`src/rtl/axis_video_frame_aligner.sv`:
```
// -----------------------------------------------------------------------------
// axis_video_frame_aligner
//
// Conditions a raw AXI4-Stream video source into frames of exactly
// WIDTH x HEIGHT pixels. Output tuser marks pixel (0,0) only, and output tlast
// marks x == WIDTH-1 only. Short lines are padded with PAD_VALUE, long lines
// are truncated, and beats arriving before a start-of-frame are dropped.
//
// Optional feature macro: AXIS_ALIGN_STATS_EN
//   When defined, adds frame_count (completed frames) and err_count
//   (saturating count of err_* pulses).
//
// Ports
//   clk, rst_n                 single clock, asynchronous active-low reset
//   s_axis_t{data,valid,last,user}, s_axis_tready   raw video input
//   m_axis_t{data,valid,last,user}, m_axis_tready   aligned video output
//                                                   (single output register)
//   err_sof_early   pulse: tuser accepted mid-frame
//   err_eol_early   pulse: tlast accepted before x == WIDTH-1
//   err_eol_late    pulse: x == WIDTH-1 accepted without tlast
//   frame_count, err_count   (AXIS_ALIGN_STATS_EN only)
// -----------------------------------------------------------------------------
module axis_video_frame_aligner #(
    parameter int unsigned            WIDTH       = 1920,
    parameter int unsigned            HEIGHT      = 1080,
    parameter int unsigned            DATA_WIDTH  = 24,
    parameter int unsigned            COORD_WIDTH = 16,
    parameter logic [DATA_WIDTH-1:0]  PAD_VALUE   = '0
) (
    input  logic                  clk,
    input  logic                  rst_n,
    input  logic [DATA_WIDTH-1:0] s_axis_tdata,
    input  logic                  s_axis_tvalid,
    input  logic                  s_axis_tlast,
    input  logic                  s_axis_tuser,
    output logic                  s_axis_tready,
    output logic [DATA_WIDTH-1:0] m_axis_tdata,
    output logic                  m_axis_tvalid,
    output logic                  m_axis_tlast,
    output logic                  m_axis_tuser,
    input  logic                  m_axis_tready,
    output logic                  err_sof_early,
    output logic                  err_eol_early,
`ifdef AXIS_ALIGN_STATS_EN
    output logic                  err_eol_late,
    output logic [31:0]           frame_count,
    output logic [15:0]           err_count
`else
    output logic                  err_eol_late
`endif
);

    typedef enum logic [1:0] {
        ST_WAIT_SOF,
        ST_PASS,
        ST_PAD,
        ST_DISCARD
    } state_t;

    localparam logic [COORD_WIDTH-1:0] X_LAST = COORD_WIDTH'(WIDTH - 1);
    localparam logic [COORD_WIDTH-1:0] Y_LAST = COORD_WIDTH'(HEIGHT - 1);

    state_t                  state_q, state_d;
    logic [COORD_WIDTH-1:0]  x_q, x_d;
    logic [COORD_WIDTH-1:0]  y_q, y_d;
    logic [DATA_WIDTH-1:0]   m_tdata_q, m_tdata_d;
    logic                    m_tvalid_q, m_tvalid_d;
    logic                    m_tlast_q, m_tlast_d;
    logic                    m_tuser_q, m_tuser_d;
    logic                    err_sof_q, err_sof_d;
    logic                    err_early_q, err_early_d;
    logic                    err_late_q, err_late_d;

    logic                    load_en;
    logic                    s_tready_c;
    logic                    take;
    logic                    frame_done;
    logic [COORD_WIDTH-1:0]  xe;
    logic [COORD_WIDTH-1:0]  ye;

    assign load_en = !m_tvalid_q || m_axis_tready;

    always_comb begin
        state_d     = state_q;
        x_d         = x_q;
        y_d         = y_q;
        m_tdata_d   = m_tdata_q;
        m_tvalid_d  = m_tvalid_q;
        m_tlast_d   = m_tlast_q;
        m_tuser_d   = m_tuser_q;
        err_sof_d   = 1'b0;
        err_early_d = 1'b0;
        err_late_d  = 1'b0;
        s_tready_c  = 1'b0;
        take        = 1'b0;
        frame_done  = 1'b0;
        xe          = x_q;
        ye          = y_q;

        // Register drains whenever it can load; a new beat below re-fills it.
        if (load_en) begin
            m_tvalid_d = 1'b0;
        end

        case (state_q)
            ST_WAIT_SOF: begin
                s_tready_c = load_en;
                if (s_axis_tvalid && load_en && s_axis_tuser) begin
                    take = 1'b1;
                    xe   = '0;
                    ye   = '0;
                end
            end
            ST_PASS: begin
                s_tready_c = load_en;
                if (s_axis_tvalid && load_en) begin
                    take = 1'b1;
                    if (s_axis_tuser && (x_q != '0 || y_q != '0)) begin
                        err_sof_d = 1'b1;
                        xe        = '0;
                        ye        = '0;
                    end
                end
            end
            ST_DISCARD: begin
                // Garbage is swallowed freely, but an SOF beat must be emitted,
                // so it is only accepted when the output register can take it.
                s_tready_c = !s_axis_tuser || load_en;
                if (s_axis_tvalid && s_axis_tuser && load_en) begin
                    take      = 1'b1;
                    err_sof_d = 1'b1;
                    xe        = '0;
                    ye        = '0;
                end else if (s_axis_tvalid && !s_axis_tuser && s_axis_tlast) begin
                    // y wraps to 0 only when the truncated line closed the frame
                    state_d = (y_q == '0) ? ST_WAIT_SOF : ST_PASS;
                end
            end
            ST_PAD: begin
                s_tready_c = 1'b0;
                if (load_en) begin
                    m_tvalid_d = 1'b1;
                    m_tdata_d  = PAD_VALUE;
                    m_tuser_d  = 1'b0;
                    m_tlast_d  = (x_q == X_LAST);
                    if (x_q == X_LAST) begin
                        x_d = '0;
                        if (y_q == Y_LAST) begin
                            y_d        = '0;
                            frame_done = 1'b1;
                            state_d    = ST_WAIT_SOF;
                        end else begin
                            y_d     = y_q + COORD_WIDTH'(1);
                            state_d = ST_PASS;
                        end
                    end else begin
                        x_d = x_q + COORD_WIDTH'(1);
                    end
                end
            end
            default: begin
                state_d = ST_WAIT_SOF;
            end
        endcase

        // Common path for every input beat that is forwarded, at position (xe,ye).
        if (take) begin
            m_tvalid_d = 1'b1;
            m_tdata_d  = s_axis_tdata;
            m_tuser_d  = (xe == '0) && (ye == '0);
            m_tlast_d  = (xe == X_LAST);
            if (xe == X_LAST) begin
                x_d        = '0;
                err_late_d = !s_axis_tlast;
                if (ye == Y_LAST) begin
                    y_d        = '0;
                    frame_done = 1'b1;
                    state_d    = s_axis_tlast ? ST_WAIT_SOF : ST_DISCARD;
                end else begin
                    y_d     = ye + COORD_WIDTH'(1);
                    state_d = s_axis_tlast ? ST_PASS : ST_DISCARD;
                end
            end else begin
                x_d = xe + COORD_WIDTH'(1);
                y_d = ye;
                if (s_axis_tlast) begin
                    err_early_d = 1'b1;
                    state_d     = ST_PAD;
                end else begin
                    state_d = ST_PASS;
                end
            end
        end
    end

    always_ff @(posedge clk or negedge rst_n) begin
        if (!rst_n) begin
            state_q     <= ST_WAIT_SOF;
            x_q         <= '0;
            y_q         <= '0;
            m_tdata_q   <= '0;
            m_tvalid_q  <= 1'b0;
            m_tlast_q   <= 1'b0;
            m_tuser_q   <= 1'b0;
            err_sof_q   <= 1'b0;
            err_early_q <= 1'b0;
            err_late_q  <= 1'b0;
        end else begin
            state_q     <= state_d;
            x_q         <= x_d;
            y_q         <= y_d;
            m_tdata_q   <= m_tdata_d;
            m_tvalid_q  <= m_tvalid_d;
            m_tlast_q   <= m_tlast_d;
            m_tuser_q   <= m_tuser_d;
            err_sof_q   <= err_sof_d;
            err_early_q <= err_early_d;
            err_late_q  <= err_late_d;
        end
    end

    // Held low in reset so every output reads 0 while rst_n is asserted.
    assign s_axis_tready = rst_n && s_tready_c;
    assign m_axis_tdata  = m_tdata_q;
    assign m_axis_tvalid = m_tvalid_q;
    assign m_axis_tlast  = m_tlast_q;
    assign m_axis_tuser  = m_tuser_q;
    assign err_sof_early = err_sof_q;
    assign err_eol_early = err_early_q;
    assign err_eol_late  = err_late_q;

`ifdef AXIS_ALIGN_STATS_EN
    logic [31:0] frame_count_q, frame_count_d;
    logic [15:0] err_count_q, err_count_d;

    always_comb begin
        frame_count_d = frame_count_q;
        err_count_d   = err_count_q;
        if (frame_done) begin
            frame_count_d = frame_count_q + 32'd1;
        end
        if ((err_sof_d || err_early_d || err_late_d) && (err_count_q != 16'hFFFF)) begin
            err_count_d = err_count_q + 16'd1;
        end
    end

    always_ff @(posedge clk or negedge rst_n) begin
        if (!rst_n) begin
            frame_count_q <= '0;
            err_count_q   <= '0;
        end else begin
            frame_count_q <= frame_count_d;
            err_count_q   <= err_count_d;
        end
    end

    assign frame_count = frame_count_q;
    assign err_count   = err_count_q;
`else
    logic unused_frame_done;
    assign unused_frame_done = frame_done;
`endif

endmodule

```
`config.mk`:
```
export PLATFORM = asap7
export DESIGN_NAME = axis_video_frame_aligner
export DESIGN_NICKNAME = d
export VERILOG_FILES = /design/src/rtl/axis_video_frame_aligner.sv
export SDC_FILE = /design/constraint.sdc
export NUM_CORES = 1
export LEC_CHECK = 0
export ABC_AREA = 1
export BUFFER_PORTS_ARGS = -buffer_cell BUFx4_ASAP7_75t_R
export CAP_MARGIN = 0
export CELL_PAD_IN_SITES_DETAIL_PLACEMENT = 1
export CELL_PAD_IN_SITES_GLOBAL_PLACEMENT = 1
export CORE_UTILIZATION = 46
export CORNER = TC
export DETAILED_ROUTE_END_ITERATION = 8
export GPL_TIMING_DRIVEN = 0
export PLACE_DENSITY = 0.81
export SLEW_MARGIN = 20
export SYNTH_ARGS = -nofsm -noshare
export SYNTH_HDL_FRONTEND = slang
export SYNTH_SLANG_ARGS = --single-unit
```
`constraint.sdc`:
```
# times in ps, capacitances in fF
create_clock -name clk -period 400 [get_ports clk]
set_input_delay 20 -clock clk [delete_from_list [all_inputs] [get_ports clk]]
set_output_delay 20 -clock clk [all_outputs]
set_load 0.5 [all_outputs]
```
==> summary.txt, run 1 <==
Floorplanning
  – Total Die Area: 173 µm²
  – I/O pins: 61
  – CORE AREA: 120 µm²
  – Starting Density: 47.8%
  – Std cell rows: 40
  – Die Width: 13.1 µm
  – Die span in y: 13.1 µm

Setup path
  – Worst stage delay on the critical path: 78 ps
  – Arr. time, crit path: 404 ps
  – Critical path data required time: 445 ps
  – Worst setup path start: m_axis_tvalid
  – Reg2reg end: y_q[8]
  – WS Path Type: reg -> reg
  – Reg2Reg Depth: 11
  – Critical path, cell by cell: NOR2x2, NOR2x1, AND2x2, BUFx4f, NOR2x1, OAI21x1, AO21x1, BUFx6f, INVx1, NAND2x1, OAI21x1
  – Worst Setup EP: y_q[8]
  – Worst R2R Setup Slack: 40 ps
  – R2R Path Start: m_axis_tvalid
  – Slowest stage cell, crit path: DFFASRHQNx1
  – Crit Path Max Fanout: 10
  – Critical Path Sink Type: register
  – CP startpoint kind: register

Synth
  – Fraction of registers with async set/reset: 100%
  – Post-synth top area share: 42.5%
  – Yosys warnings: 1
  – Synthesis-stage register bit count: 64
  – Count leader, synth: INVx1
  – Synth top cells by count: INVx1, DFFASRHQNx1, NAND2x1, NOR2x1, AO32x1
  – Top cells by area, synth: DFFASRHQNx1, NAND2x1, INVx1, NOR2x1, AO32x1
  – Mean Syn Cell Area: 0.135 µm²
  – Synth Flop Type: DFFASRHQNx1
  – Cell taking the most area after synthesis: DFFASRHQNx1
  – Post-Syn Area: 57.1 µm²
  – Seq/Total Area, Yosys: 42.5%
  – Mapped Cells: 424
  – Netlist cell types: 34

Routing
  – DRC: 0
  – DR iter-0 viols: 83
  – Final ANT Viol Nets: 0
  – Routed WL: 1410 µm
  – Pre-Repair DR Iteration Count: 3
  – DR vias/cell: 6.49
  – Wire length on M4: 98 µm
  – Routed vias: 4,431
  – WL M2: 575 µm
  – WL per Instance: 2.06 µm
  – Routed wl M3: 705 µm
  – Uppermost layer routed: M5

Place
  – PortBufs: 60
  – Routability congestion estimate: 0.548
  – Placement-stage cell area: 68.4 µm²
  – Post-DP HPWL: 978 µm

Run
  – Maxcap violations: 0

Timing
  – Final hold violations: 0
  – Tmin final: 360 ps
  – Slew HR: 47.7%
  – TNS Setup: 0 ps
  – Setup violators final: 0
  – Final period util: 89.9%
  – Layout Skew: 4.11 ps
  – RSZ-0062 raised after global routing: no
  – Measured slew at the worst slew-check pin: 167 ps
  – Slew Limit Fails: 0
  – Highest clock rate: 2780 MHz

Final layout
  – Filler cell count: 937
  – Area Overhead vs Synth: 27.6%
  – Post-route cell area: 72.9 µm²
  – Nets: 628
  – Multi-input logic area: 27.9 µm²
  – Share of layout cells above drive strength 1: 30.8%
  – N_diodes: 0
  – Sequential Area: 24.3 µm²

Clocking
  – CTS Sinks: 64
  – CTS buffer count: 9
  – Number of H-tree levels: 3
  – Root Buffer: BUFx4
  – Longest Clk Path Bufs: 2
  – CTS clk-pin slew, worst paths: 24 ps
  – Postcts setup bufs: 0
  – Worst-skew pair later-pin latency: 63 ps
  – CTS tree: done

Min path
  – Min-Delay Path Class: in -> reg
  – Worst Hold Depth: 3

Status
  – Status: finished clean

Pwr
  – Maximum vdd drop: 7.77 mV
  – Power Density: 12,600 nW/µm²
  – Pleak: 50.9 nW

Global routing
  – Gr ovfl total: 0
  – Vias in the first global route: 4,228
  – Pin count of the biggest net entering global routing: 66
  – Total GRT Usage: 9.77%
  – First-pass GRT wire length: 2190 µm
-- area by class of cell --
| cell class | count | area share [%] |
|---|---|---|
| clock inverter | 6 | 0.700 |
| tap | 80 | 3.20 |
| tie | 64 | 3.84 |
| timing repair buffer | 100 | 12.4 |
| sequential | 64 | 33.3 |
| clock buffer | 10 | 1.54 |
| buffer | 14 | 1.82 |
| inverter | 81 | 4.98 |
| multi-input combinational | 264 | 38.2 |
-- layer usage --
metal / global-route usage [%] / up-vias
M1: - / 1681
M2: 23.2 / 2511
M3: 20.0 / 215
M4: 1.92 / 24
M5: 2.47 / 0
M6: 0 / 0
M7: 0 / -
-- layout by cell type (no fill, tap or decap), drive strengths merged, types with 10 or more instances in the layout --
cell and n:
AND4 13, DFFASRHQN 64, INV 87, AND2 16
OAI21 17, AO32 25, BUF 124, AND3 20
NOR2 41, TIEHI 64, AOI21 16, NAND2 54
OA21 10
-- cells by family (layout without fill, tap and decap cells) --
group                  count (synthesis)  in the layout  synth area share, %
AND/OR/NAND/NOR                      169            169                 29.0
buffers and inverters                 95            211                 8.68
AO/OA/AOI/OAI                         86             86                 17.3
flip-flops                            64             64                 42.5
XOR/XNOR                               9              9                 2.53
other                                  1             64               0.0766
-- through the flow --
| step | hold slack, ps | setup slack [ps] | std cells | util (%) | power, mW |
|---|---|---|---|---|---|
| after global placement | 54.6 | 40.6 | 627 | 57.2 | 0.768 |
| after floorplan | -1.16 | 73.4 | 487 | - | 0.649 |
| after CTS | 0.0629 | 40.6 | 672 | 60.3 | 0.915 |
| final | 3.44 | 40.4 | 683 | 61.0 | 0.918 |
| after detailed placement | 54.7 | 38.9 | 627 | 57.2 | 0.776 |
| after global routing | 0.0425 | 23.8 | 683 | 61.0 | 0.955 |
-- critical path: cells and delay by family, from the launching register on --
kind | cells | cell delay [ps]
simple gates | 5 | 123
buf+inv | 3 | 77
flops | 1 | 78
compound gates | 3 | 60
-- sequential cells by signal (all words and copies together) (netlist names) --
name           cells
x_q               16
m_axis_tdata      24
err_eol_late       1
m_axis_tvalid      1
err_sof_early      1
m_axis_tuser       1
m_axis_tlast       1
state_q            2
y_q               16
err_eol_early      1
-- worst min-delay path by stage --
stage | from | endpoint | slack (ps)
6_report | s_axis_tdata[9] | m_axis_tdata[9] | 3
4_1_cts | s_axis_tdata[10] | m_axis_tdata[10] | 0.06
5_1_grt | s_axis_tdata[0] | m_axis_tdata[0] | 0.04
3_5_place_dp | rst_n | m_axis_tdata[18] | 55
3_3_place_gp | s_axis_tdata[23] | m_axis_tdata[23] | 55
2_1_floorplan | rst_n | err_eol_early | -1
-- power breakdown --
part / total [mW] / switching [mW] / internal [mW] / leakage [nW]
combinational: 0.456 / 0.241 / 0.215 / 38.3
clock: 0.135 / 0.0769 / 0.0580 / 1.97
sequential: 0.327 / 0.0581 / 0.268 / 10.7
total: 0.918 / 0.377 / 0.541 / 50.9
-- timing repair --
action,4_1_cts,5_1_grt
endpoints found under the hold margin,91,11
resized for setup,0,0
hold buffers,29,11
(Power assumes the default switching activity.)
==> run 2: changes to the inputs <==
--- a/config.mk
+++ b/config.mk
@@ -17,2 +17,4 @@
 export PLACE_DENSITY = 0.81
+export RECOVER_POWER = 100
+export SETUP_SLACK_MARGIN = 50.0
 export SLEW_MARGIN = 20
==> constraint.sdc (replaced) <==
# times in ps, capacitances in fF
create_clock -name clk -period 400 [get_ports clk]
set_input_delay 80 -clock clk [delete_from_list [all_inputs] [get_ports clk]]
set_output_delay 80 -clock clk [all_outputs]
set_load 0.5 [all_outputs]
==> run 2 against run 1 <==
  * Final area decreased by 1.5%
  * Critical endpoint is now y_q[11]
  * Via count decreased by 2.1%
  * Power increased by 2.6%
  * Critical path type unchanged
  * Core utilization decreased by 0.91 points
  * Clock power about the same
  * Cell count decreased by 2.6%
  * Count of clock-buffer cells in the layout unchanged
==> summary.txt, run 2 (synthesis results as in run 1) <==
Floorplanning
  – Std cell rows: 40 (unchanged)
  – CORE AREA: 120 µm² (unchanged)
  – I/O pins: 61 (unchanged)
  – Total Die Area: 173 µm² (unchanged)
  – Starting Density: 47.8% (unchanged)
  – Die span in y: 13.1 µm (unchanged)
  – Die Width: 13.1 µm (unchanged)

Timing
  – TNS Setup: 0 ps (unchanged)
  – Slew Limit Fails: 0 (unchanged)
  – RSZ-0062 raised after global routing: yes (was no)
  – Setup violators final: 0 (unchanged)
  – Highest clock rate: 2720 MHz (was 2780 MHz)
  – Final hold violations: 0 (unchanged)
  – Tmin final: 368 ps (was 360 ps)
  – Slew HR: 51.2% (was 47.7%)
  – Post-route setup slack: 32.0 ps (was 40.4 ps)
  – Final period util: 92.0% (was 89.9%)
  – Layout Skew: 4.52 ps (was 4.11 ps)
  – Measured slew at the worst slew-check pin: 156 ps (was 167 ps)
  – Hold Slack: 40.8 ps (was 3.44 ps)

Status
  – Status: finished clean (unchanged)

Place
  – DP Worst Slack: 14.3 ps (was 38.9 ps)
  – Post-DP HPWL: 978 µm (unchanged)
  – Placement-stage cell area: 68.4 µm² (unchanged)
  – Placed Instances: 627 (unchanged)
  – Routability congestion estimate: 0.548 (unchanged)
  – PortBufs: 60 (unchanged)

Setup path
  – Crit Path Max Fanout: 9 (was 10)
  – Worst R2R Setup Slack: 32 ps (was 40 ps)
  – Reg2reg end: y_q[11] (was y_q[8])
  – CP startpoint kind: register (unchanged)
  – R2R Path Start: state_q[0] (was m_axis_tvalid)
  – Critical Path Sink Type: register (unchanged)
  – Reg2Reg Depth: 10 (was 11)
  – Arr. time, crit path: 415 ps (was 404 ps)
  – WS Path Type: reg -> reg (unchanged)
  – Critical path data required time: 447 ps (was 445 ps)

Pwr
  – Reg power frac: 34.0% (was 35.6%)
  – Logic gate share of total power: 51.6% (was 49.7%)
  – Pleak: 51.2 nW (was 50.9 nW)
  – Overall power: 942 µW (was 918 µW)
  – Switching Share: 40.0% (was 41.0%)
  – Power Density: 13,100 nW/µm² (was 12,600 nW/µm²)
  – P_int: 565 µW (was 541 µW)
  – Clock share of power: 14.4% (was 14.7%)
  – P_sw: 376 µW (was 377 µW)
  – Maximum vdd drop: 7.03 mV (was 7.77 mV)

Global routing
  – Total GRT Usage: 9.39% (was 9.77%)
  – Vias in the first global route: 4,165 (was 4,228)
  – Pin count of the biggest net entering global routing: 66 (unchanged)
  – Gr ovfl total: 0 (unchanged)
  – First-pass GRT wire length: 2110 µm (was 2190 µm)

Final layout
  – Filler cell count: 913 (was 937)
  – Commonest cells after routing, fill and taps aside: INVx1, BUFx4, DFFASRHQNx1, TIEHIx1, NAND2x1 (unchanged)
  – Max FFs per register: 24 (unchanged)
  – Finished Core Util: 60.1% (was 61.0%)
  – N_diodes: 0 (unchanged)
  – Area Overhead vs Synth: 25.7% (was 27.6%)
  – Fin cells: 665 (was 683)
  – Nets: 610 (was 628)
  – Share of layout cells above drive strength 1: 28.4% (was 30.8%)
  – Post-route cell area: 71.8 µm² (was 72.9 µm²)
  – Commonest non-fill, non-tap cell in the layout: INVx1 (unchanged)

Routing
  – Final ANT Viol Nets: 0 (unchanged)
  – Routed vias: 4,336 (was 4,431)
  – DRC: 0 (unchanged)
  – Pre-Repair DR Iteration Count: 3 (unchanged)
  – Wire length on M4: 90 µm (was 98 µm)
  – WL M2: 546 µm (was 575 µm)
  – WL per Instance: 1.98 µm (was 2.06 µm)
  – DR iter-0 viols: 49 (was 83)
  – Routed wl M3: 657 µm (was 705 µm)
  – Routed WL: 1320 µm (was 1410 µm)
  – DR vias/cell: 6.52 (was 6.49)

Clocking
  – Root Buffer: BUFx4 (unchanged)
  – CTS buffer count: 9 (unchanged)
  – CTS tree: done (unchanged)
  – Number of H-tree levels: 3 (unchanged)
  – CTS Sinks: 64 (unchanged)
  – CTS clk-pin slew, worst paths: 24 ps (about the same)
  – Longest Clk Path Bufs: 2 (unchanged)
  – Worst-skew pair later-pin latency: 64 ps (was 63 ps)

Run
  – Maxcap violations: 0 (unchanged)

Min path
  – Min-Delay Path Class: in -> async (was in -> reg)
## run 2: how the worst max path moves through the flow
stage                  start  endpoint  slack (ps)  depth (start not counted)
6_report          state_q[0]   y_q[11]          32                         10
5_1_grt           state_q[0]   y_q[11]          23                         10
4_1_cts        m_axis_tvalid    y_q[8]          43                         11
3_5_place_dp   m_axis_tready    y_q[8]          14                         12
3_3_place_gp   m_axis_tready   x_q[10]          16                         10
2_1_floorplan         y_q[0]   y_q[14]          73                         10
## run 2: routing by layer
layer	vias to the layer above	share of wire [%]	GRT usage (%)
M7	-	0	0
M4	26	6.8	2.06
M2	2476	41	22.3
M3	188	50	19.1
M5	0	1.9	2.38
M1	1646	-	-
M6	0	0	0
## run 2: timing repair
| action | in CTS | in global routing |
|---|---|---|
| gates resized for setup | 3 | 7 |
| setup buffers | 7 | 15 |
| endpoints found under the setup margin | 16 | 13 |
| pin swaps | 2 | 5 |
| hold buffers | 0 | 0 |
## run 2: critical path, stage by stage (launching register included)
cell	delay, ps
DFFASRHQNx1	72
BUFx2	31
NOR2x1	14
OA211x2	29
BUFx6f	21
AND2x2	40
NAND2x1	27
NOR2x1	38
NOR2x1	37
NOR2x1	16
OA21x2	24
## run 2: power by group through the flow
stage,registers (mW),clock network [mW],logic (mW)
2_1_floorplan,0.322,0,0.327
3_3_place_gp,0.329,0,0.438
3_5_place_dp,0.331,0,0.445
4_1_cts,0.323,0.138,0.464
5_1_grt,0.325,0.143,0.513
6_report,0.320,0.135,0.486
## run 2: layout make-up
class                           count  area, µm²  area share [%]
Multi-Input combinational cell    264       27.7            38.6
Sequential cell                    64       24.3            33.8
Timing Repair Buffer               82       8.09            11.3
Inverter                           81       3.62            5.04
Tie cell                           64       2.80            3.90
Tap cell                           80       2.33            3.25
Buffer                             14       1.39            1.93
Clock buffer                       10       1.12            1.56
Clock inverter                      6      0.510           0.711
